### src/rtl/fwd_hazard_unit_pkg.sv
// rtl/fwd_hazard_unit_pkg.sv - shared encodings for the forwarding/hazard unit
package fwd_hazard_unit_pkg;

  localparam logic [1:0] FWD_RF  = 2'b00;
  localparam logic [1:0] FWD_WB  = 2'b01;
  localparam logic [1:0] FWD_MEM = 2'b10;

  localparam int ZERO_REG_DEF = 31;

  typedef enum logic [1:0] {
    RUN       = 2'd0,
    LOAD_WAIT = 2'd1,
    MEM_WAIT  = 2'd2
  } fsm_state_t;

endpackage

### src/rtl/fwd_hazard_unit_cmp.sv
// rtl/fwd_hazard_unit_cmp.sv - per-operand forwarding priority comparator
module fwd_operand_cmp
  import fwd_hazard_unit_pkg::*;
#(
  parameter int REG_W    = 5,
  parameter int ZERO_REG = ZERO_REG_DEF
) (
  input  logic             i_src_valid,
  input  logic [REG_W-1:0] i_src_reg,
  input  logic             i_wr_mem,
  input  logic [REG_W-1:0] i_tgt_mem,
  input  logic             i_wr_wb,
  input  logic [REG_W-1:0] i_tgt_wb,
  output logic [1:0]       o_sel
);

  localparam logic [REG_W-1:0] ZR = REG_W'(ZERO_REG);

  logic w_live;

  // A zero-register source can never match, so destinations of XZR are excluded implicitly.
  assign w_live = i_src_valid && (i_src_reg != ZR);

  always_comb begin
    o_sel = FWD_RF;
    if (w_live) begin
      if (i_wr_mem && (i_tgt_mem == i_src_reg)) begin
        o_sel = FWD_MEM;
      end else if (i_wr_wb && (i_tgt_wb == i_src_reg)) begin
        o_sel = FWD_WB;
      end
    end
  end

endmodule

### src/rtl/fwd_hazard_unit.sv
// rtl/fwd_hazard_unit.sv - EX operand forwarding with load-use and memory-wait stall control
module fwd_hazard_unit
  import fwd_hazard_unit_pkg::*;
#(
  parameter int NUM_SRC  = 3,
  parameter int REG_W    = 5,
  parameter int ZERO_REG = ZERO_REG_DEF,
  parameter int LOAD_LAT = 1,
  parameter int CNT_W    = 16
) (
  input  logic                     clk,
  input  logic                     reset_n,
  input  logic [NUM_SRC-1:0]       src_valid_ID,
  input  logic [NUM_SRC*REG_W-1:0] src_reg_ID,
  input  logic [NUM_SRC-1:0]       src_valid_EX,
  input  logic [NUM_SRC*REG_W-1:0] src_reg_EX,
  input  logic                     RegWrite_EX,
  input  logic                     RegWrite_MEM,
  input  logic                     RegWrite_WB,
  input  logic [REG_W-1:0]         targetReg_EX,
  input  logic [REG_W-1:0]         targetReg_MEM,
  input  logic [REG_W-1:0]         targetReg_WB,
  input  logic                     MemRead_EX,
  input  logic                     MemRead_MEM,
  input  logic                     mem_ready,
  output logic [NUM_SRC*2-1:0]     fwd_sel,
  output logic                     stall,
  output logic                     bubble,
  output logic                     freeze,
  output logic [CNT_W-1:0]         stall_cycles
);

  localparam int               CW       = (LOAD_LAT > 1) ? $clog2(LOAD_LAT) : 1;
  localparam bit               HAS_WAIT = (LOAD_LAT > 1);
  localparam logic [CW-1:0]    CNT_LOAD = CW'(LOAD_LAT - 1);
  localparam logic [REG_W-1:0] ZR       = REG_W'(ZERO_REG);

  fsm_state_t       r_state;
  fsm_state_t       r_saved;
  logic [CW-1:0]    r_cnt;
  logic [CNT_W-1:0] r_stall_cycles;

  fsm_state_t w_eff_state;
  logic       w_mem_wait;
  logic       w_load_use;
  logic       w_hazard;
  logic       w_load_stall;

  genvar gi;
  generate
    for (gi = 0; gi < NUM_SRC; gi++) begin : g_src
      fwd_operand_cmp #(
        .REG_W    (REG_W),
        .ZERO_REG (ZERO_REG)
      ) u_cmp (
        .i_src_valid (src_valid_EX[gi]),
        .i_src_reg   (src_reg_EX[gi*REG_W +: REG_W]),
        .i_wr_mem    (RegWrite_MEM),
        .i_tgt_mem   (targetReg_MEM),
        .i_wr_wb     (RegWrite_WB),
        .i_tgt_wb    (targetReg_WB),
        .o_sel       (fwd_sel[gi*2 +: 2])
      );
    end
  endgenerate

  always_comb begin
    w_load_use = 1'b0;
    if (MemRead_EX && RegWrite_EX && (targetReg_EX != ZR)) begin
      for (int i = 0; i < NUM_SRC; i++) begin
        if (src_valid_ID[i] && (src_reg_ID[i*REG_W +: REG_W] == targetReg_EX)) begin
          w_load_use = 1'b1;
        end
      end
    end
  end

  assign w_mem_wait = MemRead_MEM && !mem_ready;
  assign w_hazard   = w_load_use && !w_mem_wait;

  // Once the memory completes, MEM_WAIT is transparent: the saved state acts in that same cycle.
  assign w_eff_state = ((r_state == MEM_WAIT) && !w_mem_wait) ? r_saved : r_state;

  assign w_load_stall = (w_eff_state == LOAD_WAIT) || ((w_eff_state == RUN) && w_hazard);

  assign freeze       = reset_n && w_mem_wait;
  assign stall        = reset_n && (w_mem_wait || w_load_stall);
  assign bubble       = reset_n && !w_mem_wait && w_load_stall;
  assign stall_cycles = r_stall_cycles;

  always_ff @(posedge clk) begin
    if (!reset_n) begin
      r_state        <= RUN;
      r_saved        <= RUN;
      r_cnt          <= '0;
      r_stall_cycles <= '0;
    end else begin
      if (w_mem_wait) begin
        if (r_state != MEM_WAIT) begin
          r_saved <= r_state;
        end
        r_state <= MEM_WAIT;
      end else begin
        case (w_eff_state)
          RUN: begin
            if (w_hazard) begin
              r_cnt   <= CNT_LOAD;
              r_state <= HAS_WAIT ? LOAD_WAIT : RUN;
            end else begin
              r_state <= RUN;
            end
          end
          LOAD_WAIT: begin
            r_cnt   <= r_cnt - CW'(1);
            r_state <= (r_cnt <= CW'(1)) ? RUN : LOAD_WAIT;
          end
          default: r_state <= RUN;
        endcase
      end
      if (stall && (r_stall_cycles != {CNT_W{1'b1}})) begin
        r_stall_cycles <= r_stall_cycles + CNT_W'(1);
      end
    end
  end

endmodule

### config.mk
export PLATFORM = asap7
export DESIGN_NAME = fwd_hazard_unit
export DESIGN_NICKNAME = d
export VERILOG_FILES = /design/src/rtl/fwd_hazard_unit_pkg.sv /design/src/rtl/fwd_hazard_unit_cmp.sv /design/src/rtl/fwd_hazard_unit.sv
export SDC_FILE = /design/constraint.sdc
export NUM_CORES = 1
export LEC_CHECK = 0
export BUFFER_PORTS_ARGS = -buffer_cell BUFx2_ASAP7_75t_R
export CAP_MARGIN = 0
export CORE_MARGIN = 2.5
export CORE_UTILIZATION = 40
export CORNER = TC
export DETAILED_ROUTE_END_ITERATION = 8
export GPL_TIMING_DRIVEN = 0
export MAX_ROUTING_LAYER = M5
export PLACE_DENSITY = 0.69
export SKIP_CTS_REPAIR_TIMING = 1
export SYNTH_ARGS = -nofsm -noshare
export SYNTH_HDL_FRONTEND = slang
export SYNTH_SLANG_ARGS = --single-unit
### constraint.sdc
# times in ps, capacitances in fF
create_clock -name clk -period 400 [get_ports clk]
set_clock_uncertainty 20 [all_clocks]
set_input_delay 20 -clock clk [delete_from_list [all_inputs] [get_ports clk]]
set_output_delay 20 -clock clk [all_outputs]
set_load 1 [all_outputs]
### After elaboration in Yosys (flattened, before gate mapping)

Index checks and enable logic that the tools add are counted.

* register bits after elaboration: 20
* latch bits: 0
* RAM bits: 0
* ROM bits: 0
* output and inout port bits: 25
* logic and storage cells: 65
* memories kept: 0

* add/sub/neg operators: 1
* multiply operators: 0
* divide/modulo/power cells: 0
* order comparisons: 0
* equality and inequality tests: 17
* shift operators: 0
* multiplexer cells: 15
* bitwise operators: 0
* reductions and logical operators: 29

Operators by type and width (number)
* == test 5 bit: 9
* logical AND 1 bit: 23
* != test 5 bit (second input constant): 4
* adder 16 x 1 -> 16 bit (second input constant): 1
* two-way mux 2 bit: 8
* != test 16 bit (second input constant): 1
* two-way mux 1 bit: 7
* == test 2 x 1 -> 1 bit (second input constant): 1
* == test 2 bit (second input constant): 1
* zero test 1 bit: 2
* zero test 2 bit: 1
* logical OR 1 bit: 2
* != test 2 bit (second input constant): 1
* AND reduction 2 bit: 1

### Depth between registers and ports, before layout

Gate-level depths: netlist (run 1).

* depth after elaboration: 12
* mapped depth: 8

### Hierarchy

Synthesis (run 1) repeated with hierarchy kept, for this count alone.

* cell total of the unflattened synthesis: 225
* area, all modules: 27.133 um^2

Modules (own cells, without submodules)
* fwd_hazard_unit: times used 1, cells an instance 159, area an instance 19.523 um^2
* fwd_operand_cmp: times used 3, cells an instance 22, area an instance 2.537 um^2

### Least setup slack after synthesis (run 1)

Ideal clock, no wire load.

* path type: reg2reg
* start point: register r_stall_cycles[0], in the netlist stall_cycles[0]
* end point: register r_stall_cycles[12], in the netlist stall_cycles[12]
* library setup time: 20.2 ps
* arrival: 294.6 ps
* setup slack: 65.2 ps
* cell stages (with the launch flop): 9
* path buffers: 1
* period minus slack after synthesis: 334.8 ps
* path through: DFFHQNx1 OR4x1 OR3x1 OR4x1 OA21x2 AND2x4 BUFx12f NAND2x1 AND3x2

* word-level cells in the longest chain between the ends: 2

Ends and longest elaborated chain
* from (decl): RTL line fwd_hazard_unit.sv:41 `logic [CNT_W-1:0] r_stall_cycles;`
* from (signal assigned): RTL line fwd_hazard_unit.sv:121 `r_stall_cycles <= r_stall_cycles + CNT_W'(1);`
* parallel branches: the longest is 2 deep, another holds adder 16 x 1 -> 16 bit

Parallel ways; which one is timed is not known.
A chain may end at the register's enable or synchronous reset.

### Worst setup path in the final report (run 1)

Same ends and word-level chain as after synthesis.

==> flow_summary.toml, run 1 <==
[place]
post-dp-hpwl_microns = 587
portBuffers = 82
place_area_sq_um = 32.2
gp_congestion = 0.574

[die]
core_area_sq_um = 58.8
num_io_pins = 84
rows = 28
dieHeight_microns = 12.8
fp.dieW_microns = 12.8
die_area_sq_um = 165
start_util_pct = 41.8

[critical_path]
crit_type = "flip-flop to flip-flop"
crit-reg2reg-launch = "stall_cycles[0]$_SDFFE_PN0P_"
worstSetupEndpointType = "flip-flop"
r2r_end = "stall_cycles[12]$_SDFFE_PN0P_"
crit_required_ps = 414
startpoint_type = "flip-flop"
crit_fanout = 10
r2r_setup_slack_ps = 53
r2r_cells = 8
worst_ep_arrival_time_ps = 362

[synth]
synth_warnings = 1
seq_area_frac_synth_pct = 21.4
synthTopCellsByArea = "XNOR2x2 29%, DFFHQNx1 21%, INVx1 5.3%"
synth.cell_area_sq_um = 24.6
synth_cell_types = 30
syn_inst = 199
yosysTopAreaCell = "XNOR2x2"
syn_area_per_cell_sq_um = 0.123
synth_fp_nets = 258
synth_seq_cells = 18
synth_top_area_share_pct = 28.7

[route]
dr.pass1.iters = 3
via_per_inst = 5.80
routedWlPerCell_microns = 1.85
drc = 0
ant_nets = 0
vias = 2007
drt_iter0_drc = 52
wl_microns = 641

[sta]
hold_violations = 0
timing.fmax_mhz = 2880
period_needed_ps = 347
relSlewSlack_pct = 84.9
tightest_slew_ps = 48.3
hold_ws_ps = 9.52
slew_violations = 0
tns_ps = 0
final-setup-viol-count = 0
final.period_utilization_pct = 86.8
rsz0062_at_grt = "no"

[grt]
grt_overflow = 0
track_usage_pct = 6.00
grt_max_degree = 11
grt_pass1_wl_microns = 970
grt_pass1_vias = 2005

[worst_hold_path]
hold_depth = 5
hold_path_class = "primary input to flip-flop"
min-delay-start = "mem_ready"
min_to = "r_state[1]$_SDFF_PN0_"

[finish]
seqCellArea_sq_um = 5.25
design_area_sq_um = 32.8
multi_input_comb_area_sq_um = 17.3
nFillCells = 347
num-nets-final = 351
syn_to_final_growth_pct = 33.7
utilization_pct = 55.8
diodes = 0
drive_gt1_share_pct = 58.3

[clock_tree]
cts_inserted_buffers = 3
cts_sinks = 18
clockRootBuffer = "BUFx2"
clkSlewWorstSetupHoldPaths_ps = 30
cts_tree = "done"
clk_latency_ps = 45
clk_path_buf_depth = 2
cts_htree_levels = 1

[run]
drv_cap = 0

[pwr]
p_leak_uw = 0.0295
p_per_area_nw_per_um2 = 3730
total_power_uw = 122
vdd_ir_drop_max_v = 0.000806

[run_status]
status = "finished, final reports clean"
## cell type report
| class | instances | area share [%] |
|---|---|---|
| clock buffer | 3 | 0.666 |
| buffer | 6 | 2.13 |
| multi-input combinational | 145 | 52.7 |
| timing repair buffer | 88 | 19.5 |
| sequential | 18 | 16.0 |
| tap | 56 | 4.98 |
| inverter | 30 | 4.00 |
## placed cells by master (no fill, tap or decap), drive strengths merged
cell type | Yosys | final
OA211 | 2 | 2
INV | 30 | 30
AND2 | 12 | 12
DFFHQN | 18 | 18
NAND2 | 12 | 12
OR4 | 4 | 4
AOI211 | 1 | 1
OR2 | 1 | 1
AND5 | 8 | 8
OA22 | 1 | 1
NOR3 | 2 | 2
AO21 | 11 | 11
OA21 | 2 | 2
AOI21 | 2 | 2
BUF | 6 | 97
XNOR2 | 45 | 45
OR3 | 1 | 1
NOR2 | 7 | 7
OR5 | 1 | 1
AND4 | 13 | 13
AND3 | 19 | 19
OA31 | 1 | 1
## metrics by stage
| stage | setup WS [ps] | cells |
|---|---|---|
| 2_1_floorplan | 65.2 | 199 |
| 3_3_place_gp | 52.2 | 337 |
| 3_5_place_dp | 51.6 | 337 |
| 4_1_cts | 52.6 | 340 |
| 5_1_grt | 45.2 | 346 |
| 6_report | 52.6 | 346 |
## how the worst max path moves through the flow
stage | endpoint | startpoint | cells after the start
4_1_cts | stall_cycles[12]$_SDFFE_PN0P_ | stall_cycles[0]$_SDFFE_PN0P_ | 8
3_5_place_dp | stall_cycles[12]$_SDFFE_PN0P_ | stall_cycles[0]$_SDFFE_PN0P_ | 8
6_report | stall_cycles[12]$_SDFFE_PN0P_ | stall_cycles[0]$_SDFFE_PN0P_ | 8
2_1_floorplan | stall_cycles[12]$_SDFFE_PN0P_ | stall_cycles[0]$_SDFFE_PN0P_ | 8
5_1_grt | stall_cycles[12]$_SDFFE_PN0P_ | stall_cycles[2]$_SDFFE_PN0P_ | 8
3_3_place_gp | stall_cycles[12]$_SDFFE_PN0P_ | stall_cycles[0]$_SDFFE_PN0P_ | 8
## where the power goes
group / total [uW] / switching [uW] / internal (uW) / leakage, uW
combinational: 45.4 / 16.2 / 29.2 / 0.0254
sequential: 53.3 / 0.188 / 53.1 / 0.00394
clock: 23.6 / 15.7 / 7.85 / 0.000205
## routing by layer
metal / share of wire [%] / wire (microns) / track usage (%)
M4: 17 / 111 / 4.21
M2: 32 / 204 / 7.81
M6: 0 / 0 / -
M5: 13 / 86 / 3.77
M3: 37 / 238 / 7.44
M7: 0 / 0 / -
## worst max-delay path, cell delays in order (launching register included)
cell      delay, ps
DFFHQNx1         67
OR4x1            54
OR3x1            46
OR4x1            42
OA21x2           21
AND2x4           21
BUFx12f          20
NAND2x1          16
AND3x2           29
## registers in the layout (all words and copies together) (netlist names)
register,flops
r_state,1
stall_cycles,16
r_saved,1
## Yosys cell counts
| master | n |
|---|---|
| AND2x2 | 11 |
| AND2x4 | 1 |
| AND3x1 | 13 |
| AND3x2 | 6 |
| AND4x1 | 12 |
| AND4x2 | 1 |
| AND5x1 | 8 |
| AO21x1 | 10 |
| AO21x2 | 1 |
| AOI211x1 | 1 |
| AOI21x1 | 2 |
| BUFx12f | 1 |
| BUFx2 | 4 |
| BUFx6f | 1 |
| DFFHQNx1 | 18 |
| INVx1 | 30 |
| NAND2x1 | 11 |
| NAND2x2 | 1 |
| NOR2x1 | 7 |
| NOR3x1 | 2 |
| OA211x2 | 2 |
| OA21x2 | 2 |
| OA22x2 | 1 |
| OA31x2 | 1 |
| OR2x2 | 1 |
| OR3x1 | 1 |
| OR4x1 | 4 |
| OR5x1 | 1 |
| XNOR2x1 | 1 |
| XNOR2x2 | 44 |
## logic make-up after synthesis
group | after synthesis | share of synthesized area, %
AOI/OAI and AO/OA | 20 | 8.91
xor gates and xnor gates | 45 | 29.5
DFF | 18 | 21.4
buffers and inverters | 36 | 8.19
and+or+nand+nor | 80 | 32.1
(Power assumes the default switching activity.)
==> inputs of run 2 (changes only) <==
--- a/config.mk
+++ b/config.mk
@@ -12,7 +12,6 @@
 export CORNER = TC
 export DETAILED_ROUTE_END_ITERATION = 8
 export GPL_TIMING_DRIVEN = 0
-export MAX_ROUTING_LAYER = M5
 export PLACE_DENSITY = 0.69
 export SKIP_CTS_REPAIR_TIMING = 1
 export SYNTH_ARGS = -nofsm -noshare
==> run 2 against run 1 <==
  * Utilization unchanged
  * Global-route usage shrank 1.4 points
  * Critical path depth unchanged
  * Largest cell class unchanged
  * Sequential power about the same
  * Flip-flop and latch count is the same
==> flow_summary.toml, run 2 (synthesized netlist as in run 1, its figures left out) <==
[run_status]
status = "finished, final reports clean"

[critical_path]
startpoint_type = "flip-flop"
worst_ep_arrival_time_ps = 363
worstSetupEndpointType = "flip-flop"
crit_type = "flip-flop to flip-flop"
crit_fanout = 10
crit_required_ps = 414

[route]
drt_iter0_drc = 38
routedWlPerCell_microns = 1.85
via_per_inst = 5.77
drc = 0
ant_nets = 0
wl_m2_microns = 217
vias = 1995
wl_microns = 641
dr.pass1.iters = 3
m4_length_microns = 98
route.m3.wl_microns = 239

[die]
core_area_sq_um = 58.8
start_util_pct = 41.8
die_area_sq_um = 165
rows = 28
num_io_pins = 84
fp.dieW_microns = 12.8
dieHeight_microns = 12.8

[clock_tree]
cts_sinks = 18
clkSlewWorstSetupHoldPaths_ps = 30
clk_path_buf_depth = 2
cts_tree = "done"
cts_inserted_buffers = 3
cts_htree_levels = 1
clockRootBuffer = "BUFx2"
clk_latency_ps = 45

[finish]
syn_to_final_growth_pct = 33.7
final_cell_mix = "95 x BUFx2, 44 x XNOR2x2, 30 x INVx1"
drive_gt1_share_pct = 58.3
diodes = 0
nFillCells = 347
largest_register_ffs = 16
num-nets-final = 351
layout_commonest_cell = "BUFx2"

[pwr]
p_leak_uw = 0.0295
vdd_ir_drop_max_v = 0.000810
p_clk_share_pct = 19.4
power_frac_comb_pct = 37.1
p_per_area_nw_per_um2 = 3730
seqPwrFrac_pct = 43.5
p_sw_uw = 32.3
p_sw_share_pct = 26.4
p_int_uw = 90.2

[grt]
grt_overflow = 0
grt_pass1_vias = 2025
track_usage_pct = 4.60
grt_max_degree = 11
grt_pass1_wl_microns = 966

[sta]
tightest_slew_ps = 47.6
relSlewSlack_pct = 85.1
final.period_utilization_pct = 87.1
finalWorstSetupSlack_ps = 51.7
tns_ps = 0
hold_violations = 0
period_needed_ps = 348
timing.fmax_mhz = 2870
rsz0062_at_grt = "no"
slew_violations = 0
final-setup-viol-count = 0

[place]
dp_slack_ps = 51.7
post-dp-hpwl_microns = 587
gp_congestion = 0.526
portBuffers = 82

[run]
drv_cap = 0

[worst_hold_path]
hold_path_class = "primary input to flip-flop"
[run 2: path summary, 6_finish.rpt]
kind,startpoint,to,slack [ps],cells after the start
worst max-delay path,stall_cycles[0]$_SDFFE_PN0P_,stall_cycles[12]$_SDFFE_PN0P_,52,8
worst min-delay path,mem_ready,r_state[1]$_SDFF_PN0_,9,5
worst max register to register,stall_cycles[0]$_SDFFE_PN0P_,stall_cycles[12]$_SDFFE_PN0P_,52,8
worst min register to register,r_saved[1]$_SDFFE_PN0P_,r_saved[1]$_SDFFE_PN0P_,35,1
[run 2: area by class of cell]
cell class | count | area [sq um] | share of cell area (%)
plain buffers | 6 | 0.700 | 2.13
clock buffers | 3 | 0.219 | 0.666
inverters | 30 | 1.31 | 4.00
multi-input cells | 145 | 17.3 | 52.7
flip-flops and latches | 18 | 5.25 | 16.0
well taps | 56 | 1.63 | 4.98
repair buffers | 88 | 6.42 | 19.5
[run 2: worst max-delay path, stage by stage, from the launching register on]
cell and delay, ps:
DFFHQNx1 67, OR4x1 54, OR3x1 46, OR4x1 42, OA21x2 21, AND2x4 21
BUFx12f 20, NAND2x1 16, AND3x2 29
[run 2: stage by stage]
| stage | utilization, % | hold WS [ps] | cells | power [uW] | cell area [sq um] |
|---|---|---|---|---|---|
| final | 55.8 | 9.16 | 346 | 123 | 32.8 |
| after floorplan | - | 1.85 | 199 | 83.7 | 24.6 |
| after global placement | 54.7 | 23.8 | 337 | 100 | 32.2 |
| after CTS | 55.1 | -30.7 | 340 | 122 | 32.4 |
| after global routing | 55.8 | 9.11 | 346 | 126 | 32.8 |
| after detailed placement | 54.7 | 23.9 | 337 | 100 | 32.2 |
[run 2: per-layer routing]
layer	GRT usage [%]	part of all wire [%]	up-vias
M7	0	0	-
M2	8.00	34	974
M1	-	-	849
M6	0	0	0
M5	3.77	13	0
M3	7.46	37	114
M4	3.90	15	58
[run 2: power by group through the flow]
stage	Clock, uW	Sequential [uW]	Combinational [uW]
6_report	23.8	53.3	45.4
5_1_grt	25.6	53.3	47.3
4_1_cts	24.0	53.3	44.8
3_5_place_dp	0	55.7	44.7
3_3_place_gp	0	55.7	44.5
2_1_floorplan	0	55.7	28.0
==> inputs of run 3 (changes only) <==
--- a/config.mk
+++ b/config.mk
@@ -7,12 +7,16 @@
 export LEC_CHECK = 0
 export BUFFER_PORTS_ARGS = -buffer_cell BUFx2_ASAP7_75t_R
 export CAP_MARGIN = 0
+export CELL_PAD_IN_SITES_DETAIL_PLACEMENT = 2
+export CELL_PAD_IN_SITES_GLOBAL_PLACEMENT = 2
+export CORE_ASPECT_RATIO = 0.8
 export CORE_MARGIN = 2.5
-export CORE_UTILIZATION = 40
+export CORE_UTILIZATION = 29
 export CORNER = TC
 export DETAILED_ROUTE_END_ITERATION = 8
+export GPL_ROUTABILITY_DRIVEN = 0
 export GPL_TIMING_DRIVEN = 0
-export PLACE_DENSITY = 0.69
+export PLACE_DENSITY_LB_ADDON = 0.1
 export SKIP_CTS_REPAIR_TIMING = 1
 export SYNTH_ARGS = -nofsm -noshare
 export SYNTH_HDL_FRONTEND = slang
==> run 3 against run 2 <==
  * Combinational power grew 2%
  * Critical path depth is the same
  * Via count grew 0.15%
  * Register-to-register slack lost 7 ps
  * Critical path type unchanged
  * Non-clock buffer count is the same
  * Wire length grew 18%
  * Largest power group unchanged
  * Total power grew 5.3%
  * Global-route usage shrank 0.096 points
  * Worst hold slack lost 1.7 ps
  * Clock power grew 25%
  * Die area grew 23%
==> flow_summary.toml, run 3 (synthesized netlist as in run 1, its figures left out) <==
[run_status]
status = "finished, final reports clean"

[clock_tree]
clkSlewWorstSetupHoldPaths_ps = 34
clk_path_buf_depth = 2
cts_inserted_buffers = 3
cts_htree_levels = 1
cts_sinks = 18
clockRootBuffer = "BUFx2"
clk_latency_ps = 47
cts_tree = "done"

[route]
drc = 0
wl_microns = 758
routedWlPerCell_microns = 2.17
ant_nets = 0
vias = 1998
drt_iter0_drc = 14
dr.pass1.iters = 2
via_per_inst = 5.72

[pwr]
p_int_uw = 94.6
vdd_ir_drop_max_v = 0.00142
p_per_area_nw_per_um2 = 3910
seqPwrFrac_pct = 41.3
power_frac_comb_pct = 35.7
p_sw_uw = 34.4
p_leak_uw = 0.0297
p_clk_share_pct = 23.0
p_sw_share_pct = 26.7

[grt]
grt_max_degree = 11
track_usage_pct = 4.51
grt_pass1_vias = 2211
grt_overflow = 0
grt_pass1_wl_microns = 1130

[critical_path]
crit_buf_inv = 1
startpoint_type = "flip-flop"
critPathTopFamily = "simple AND/OR/NAND/NOR gates"
worst_ep_arrival_time_ps = 370
slowest_stage = "DFFHQNx1"
critical_path.most_common_cell = "OR4x1"
cpPeakStageDelay_ps = 65
crit_required_ps = 415
worstPathCellList = "OR4x1, OR3x1, OR4x1, OA21x2, AND2x4, BUFx12f, NAND2x1, AND3x2"
crit_fanout = 10
crit_type = "flip-flop to flip-flop"
worstSetupEndpointType = "flip-flop"

[sta]
period_needed_ps = 355
relSlewSlack_pct = 84.5
final.period_utilization_pct = 88.8
hold_violations = 0
final-setup-viol-count = 0
tightest_slew_ps = 49.6
slew_violations = 0
rsz0062_at_grt = "no"
tns_ps = 0
timing.fmax_mhz = 2820

[finish]
drive_gt1_share_pct = 58.4
nFillCells = 530
diodes = 0
num-nets-final = 351
largest_register_ffs = 16
final_cell_mix = "95 x BUFx2, 44 x XNOR2x2, 30 x INVx1"
layout_commonest_cell = "BUFx2"
syn_to_final_growth_pct = 34.4
design_area_sq_um = 33.0

[place]
portBuffers = 82
post-dp-hpwl_microns = 690
place_area_sq_um = 32.2

[die]
dieHeight_microns = 13.2
rows = 29
fp.dieW_microns = 15.3
die_area_sq_um = 202
core_area_sq_um = 79.9
num_io_pins = 84
start_util_pct = 30.7

[run]
drv_cap = 0

[worst_hold_path]
hold_path_class = "primary input to flip-flop"
==> run 3: worst paths after layout <==
check,depth (start not counted),slack [ps],start,to
worst max register to register,8,45,stall_cycles[2]$_SDFFE_PN0P_,stall_cycles[12]$_SDFFE_PN0P_
worst max-delay path,8,45,stall_cycles[2]$_SDFFE_PN0P_,stall_cycles[12]$_SDFFE_PN0P_
worst min-delay path,5,7,mem_ready,r_state[1]$_SDFF_PN0_
worst min register to register,1,35,r_saved[1]$_SDFFE_PN0P_,r_saved[1]$_SDFFE_PN0P_
==> run 3: worst min-delay path, delay by kind of cell <==
kind,cells,cell delay (ps)
buffers and inverters,4,57
and+or+nand+nor,1,16
==> run 3: routing by layer <==
layer	up-vias	track usage (%)	wire, microns
M7	-	0	0
M6	2	0	0
M5	2	3.07	77
M4	48	4.10	125
M3	100	7.64	298
M2	996	7.73	257
M1	850	-	-
==> run 3: through the flow <==
| step | total power, uW | cells | util (%) | hold WS (ps) | worst slack, ps |
|---|---|---|---|---|---|
| floorplan | 83.7 | 199 | - | 1.85 | 65.2 |
| global placement | 101 | 339 | 40.3 | 24.5 | 48.0 |
| detailed placement | 101 | 339 | 40.3 | 24.8 | 46.2 |
| CTS | 129 | 343 | 40.7 | -32.9 | 46.6 |
| global route | 134 | 349 | 41.3 | 7.73 | 34.9 |
| finish | 129 | 349 | 41.3 | 7.47 | 44.9 |
==> run 3: power by group through the flow <==
| stage | Combinational, uW | Sequential (uW) | Clock, uW |
|---|---|---|---|
| final | 46.1 | 53.3 | 29.7 |
| after detailed placement | 45.5 | 55.7 | 0 |
| after global routing | 48.3 | 53.3 | 32.3 |
| after floorplan | 28.0 | 55.7 | 0 |
| after global placement | 45.3 | 55.7 | 0 |
| after CTS | 45.6 | 53.3 | 30.2 |
==> run 3: final cells by class <==
class                      count  area, sq um  share of cell area [%]
sequential                    18         5.25                    15.9
timing repair buffer          88         6.42                    19.4
buffer                         6        0.700                    2.12
clock buffer                   4        0.335                    1.02
tap                           58         1.69                    5.13
multi-input combinational    145         17.3                    52.4
inverter                      30         1.31                    3.98
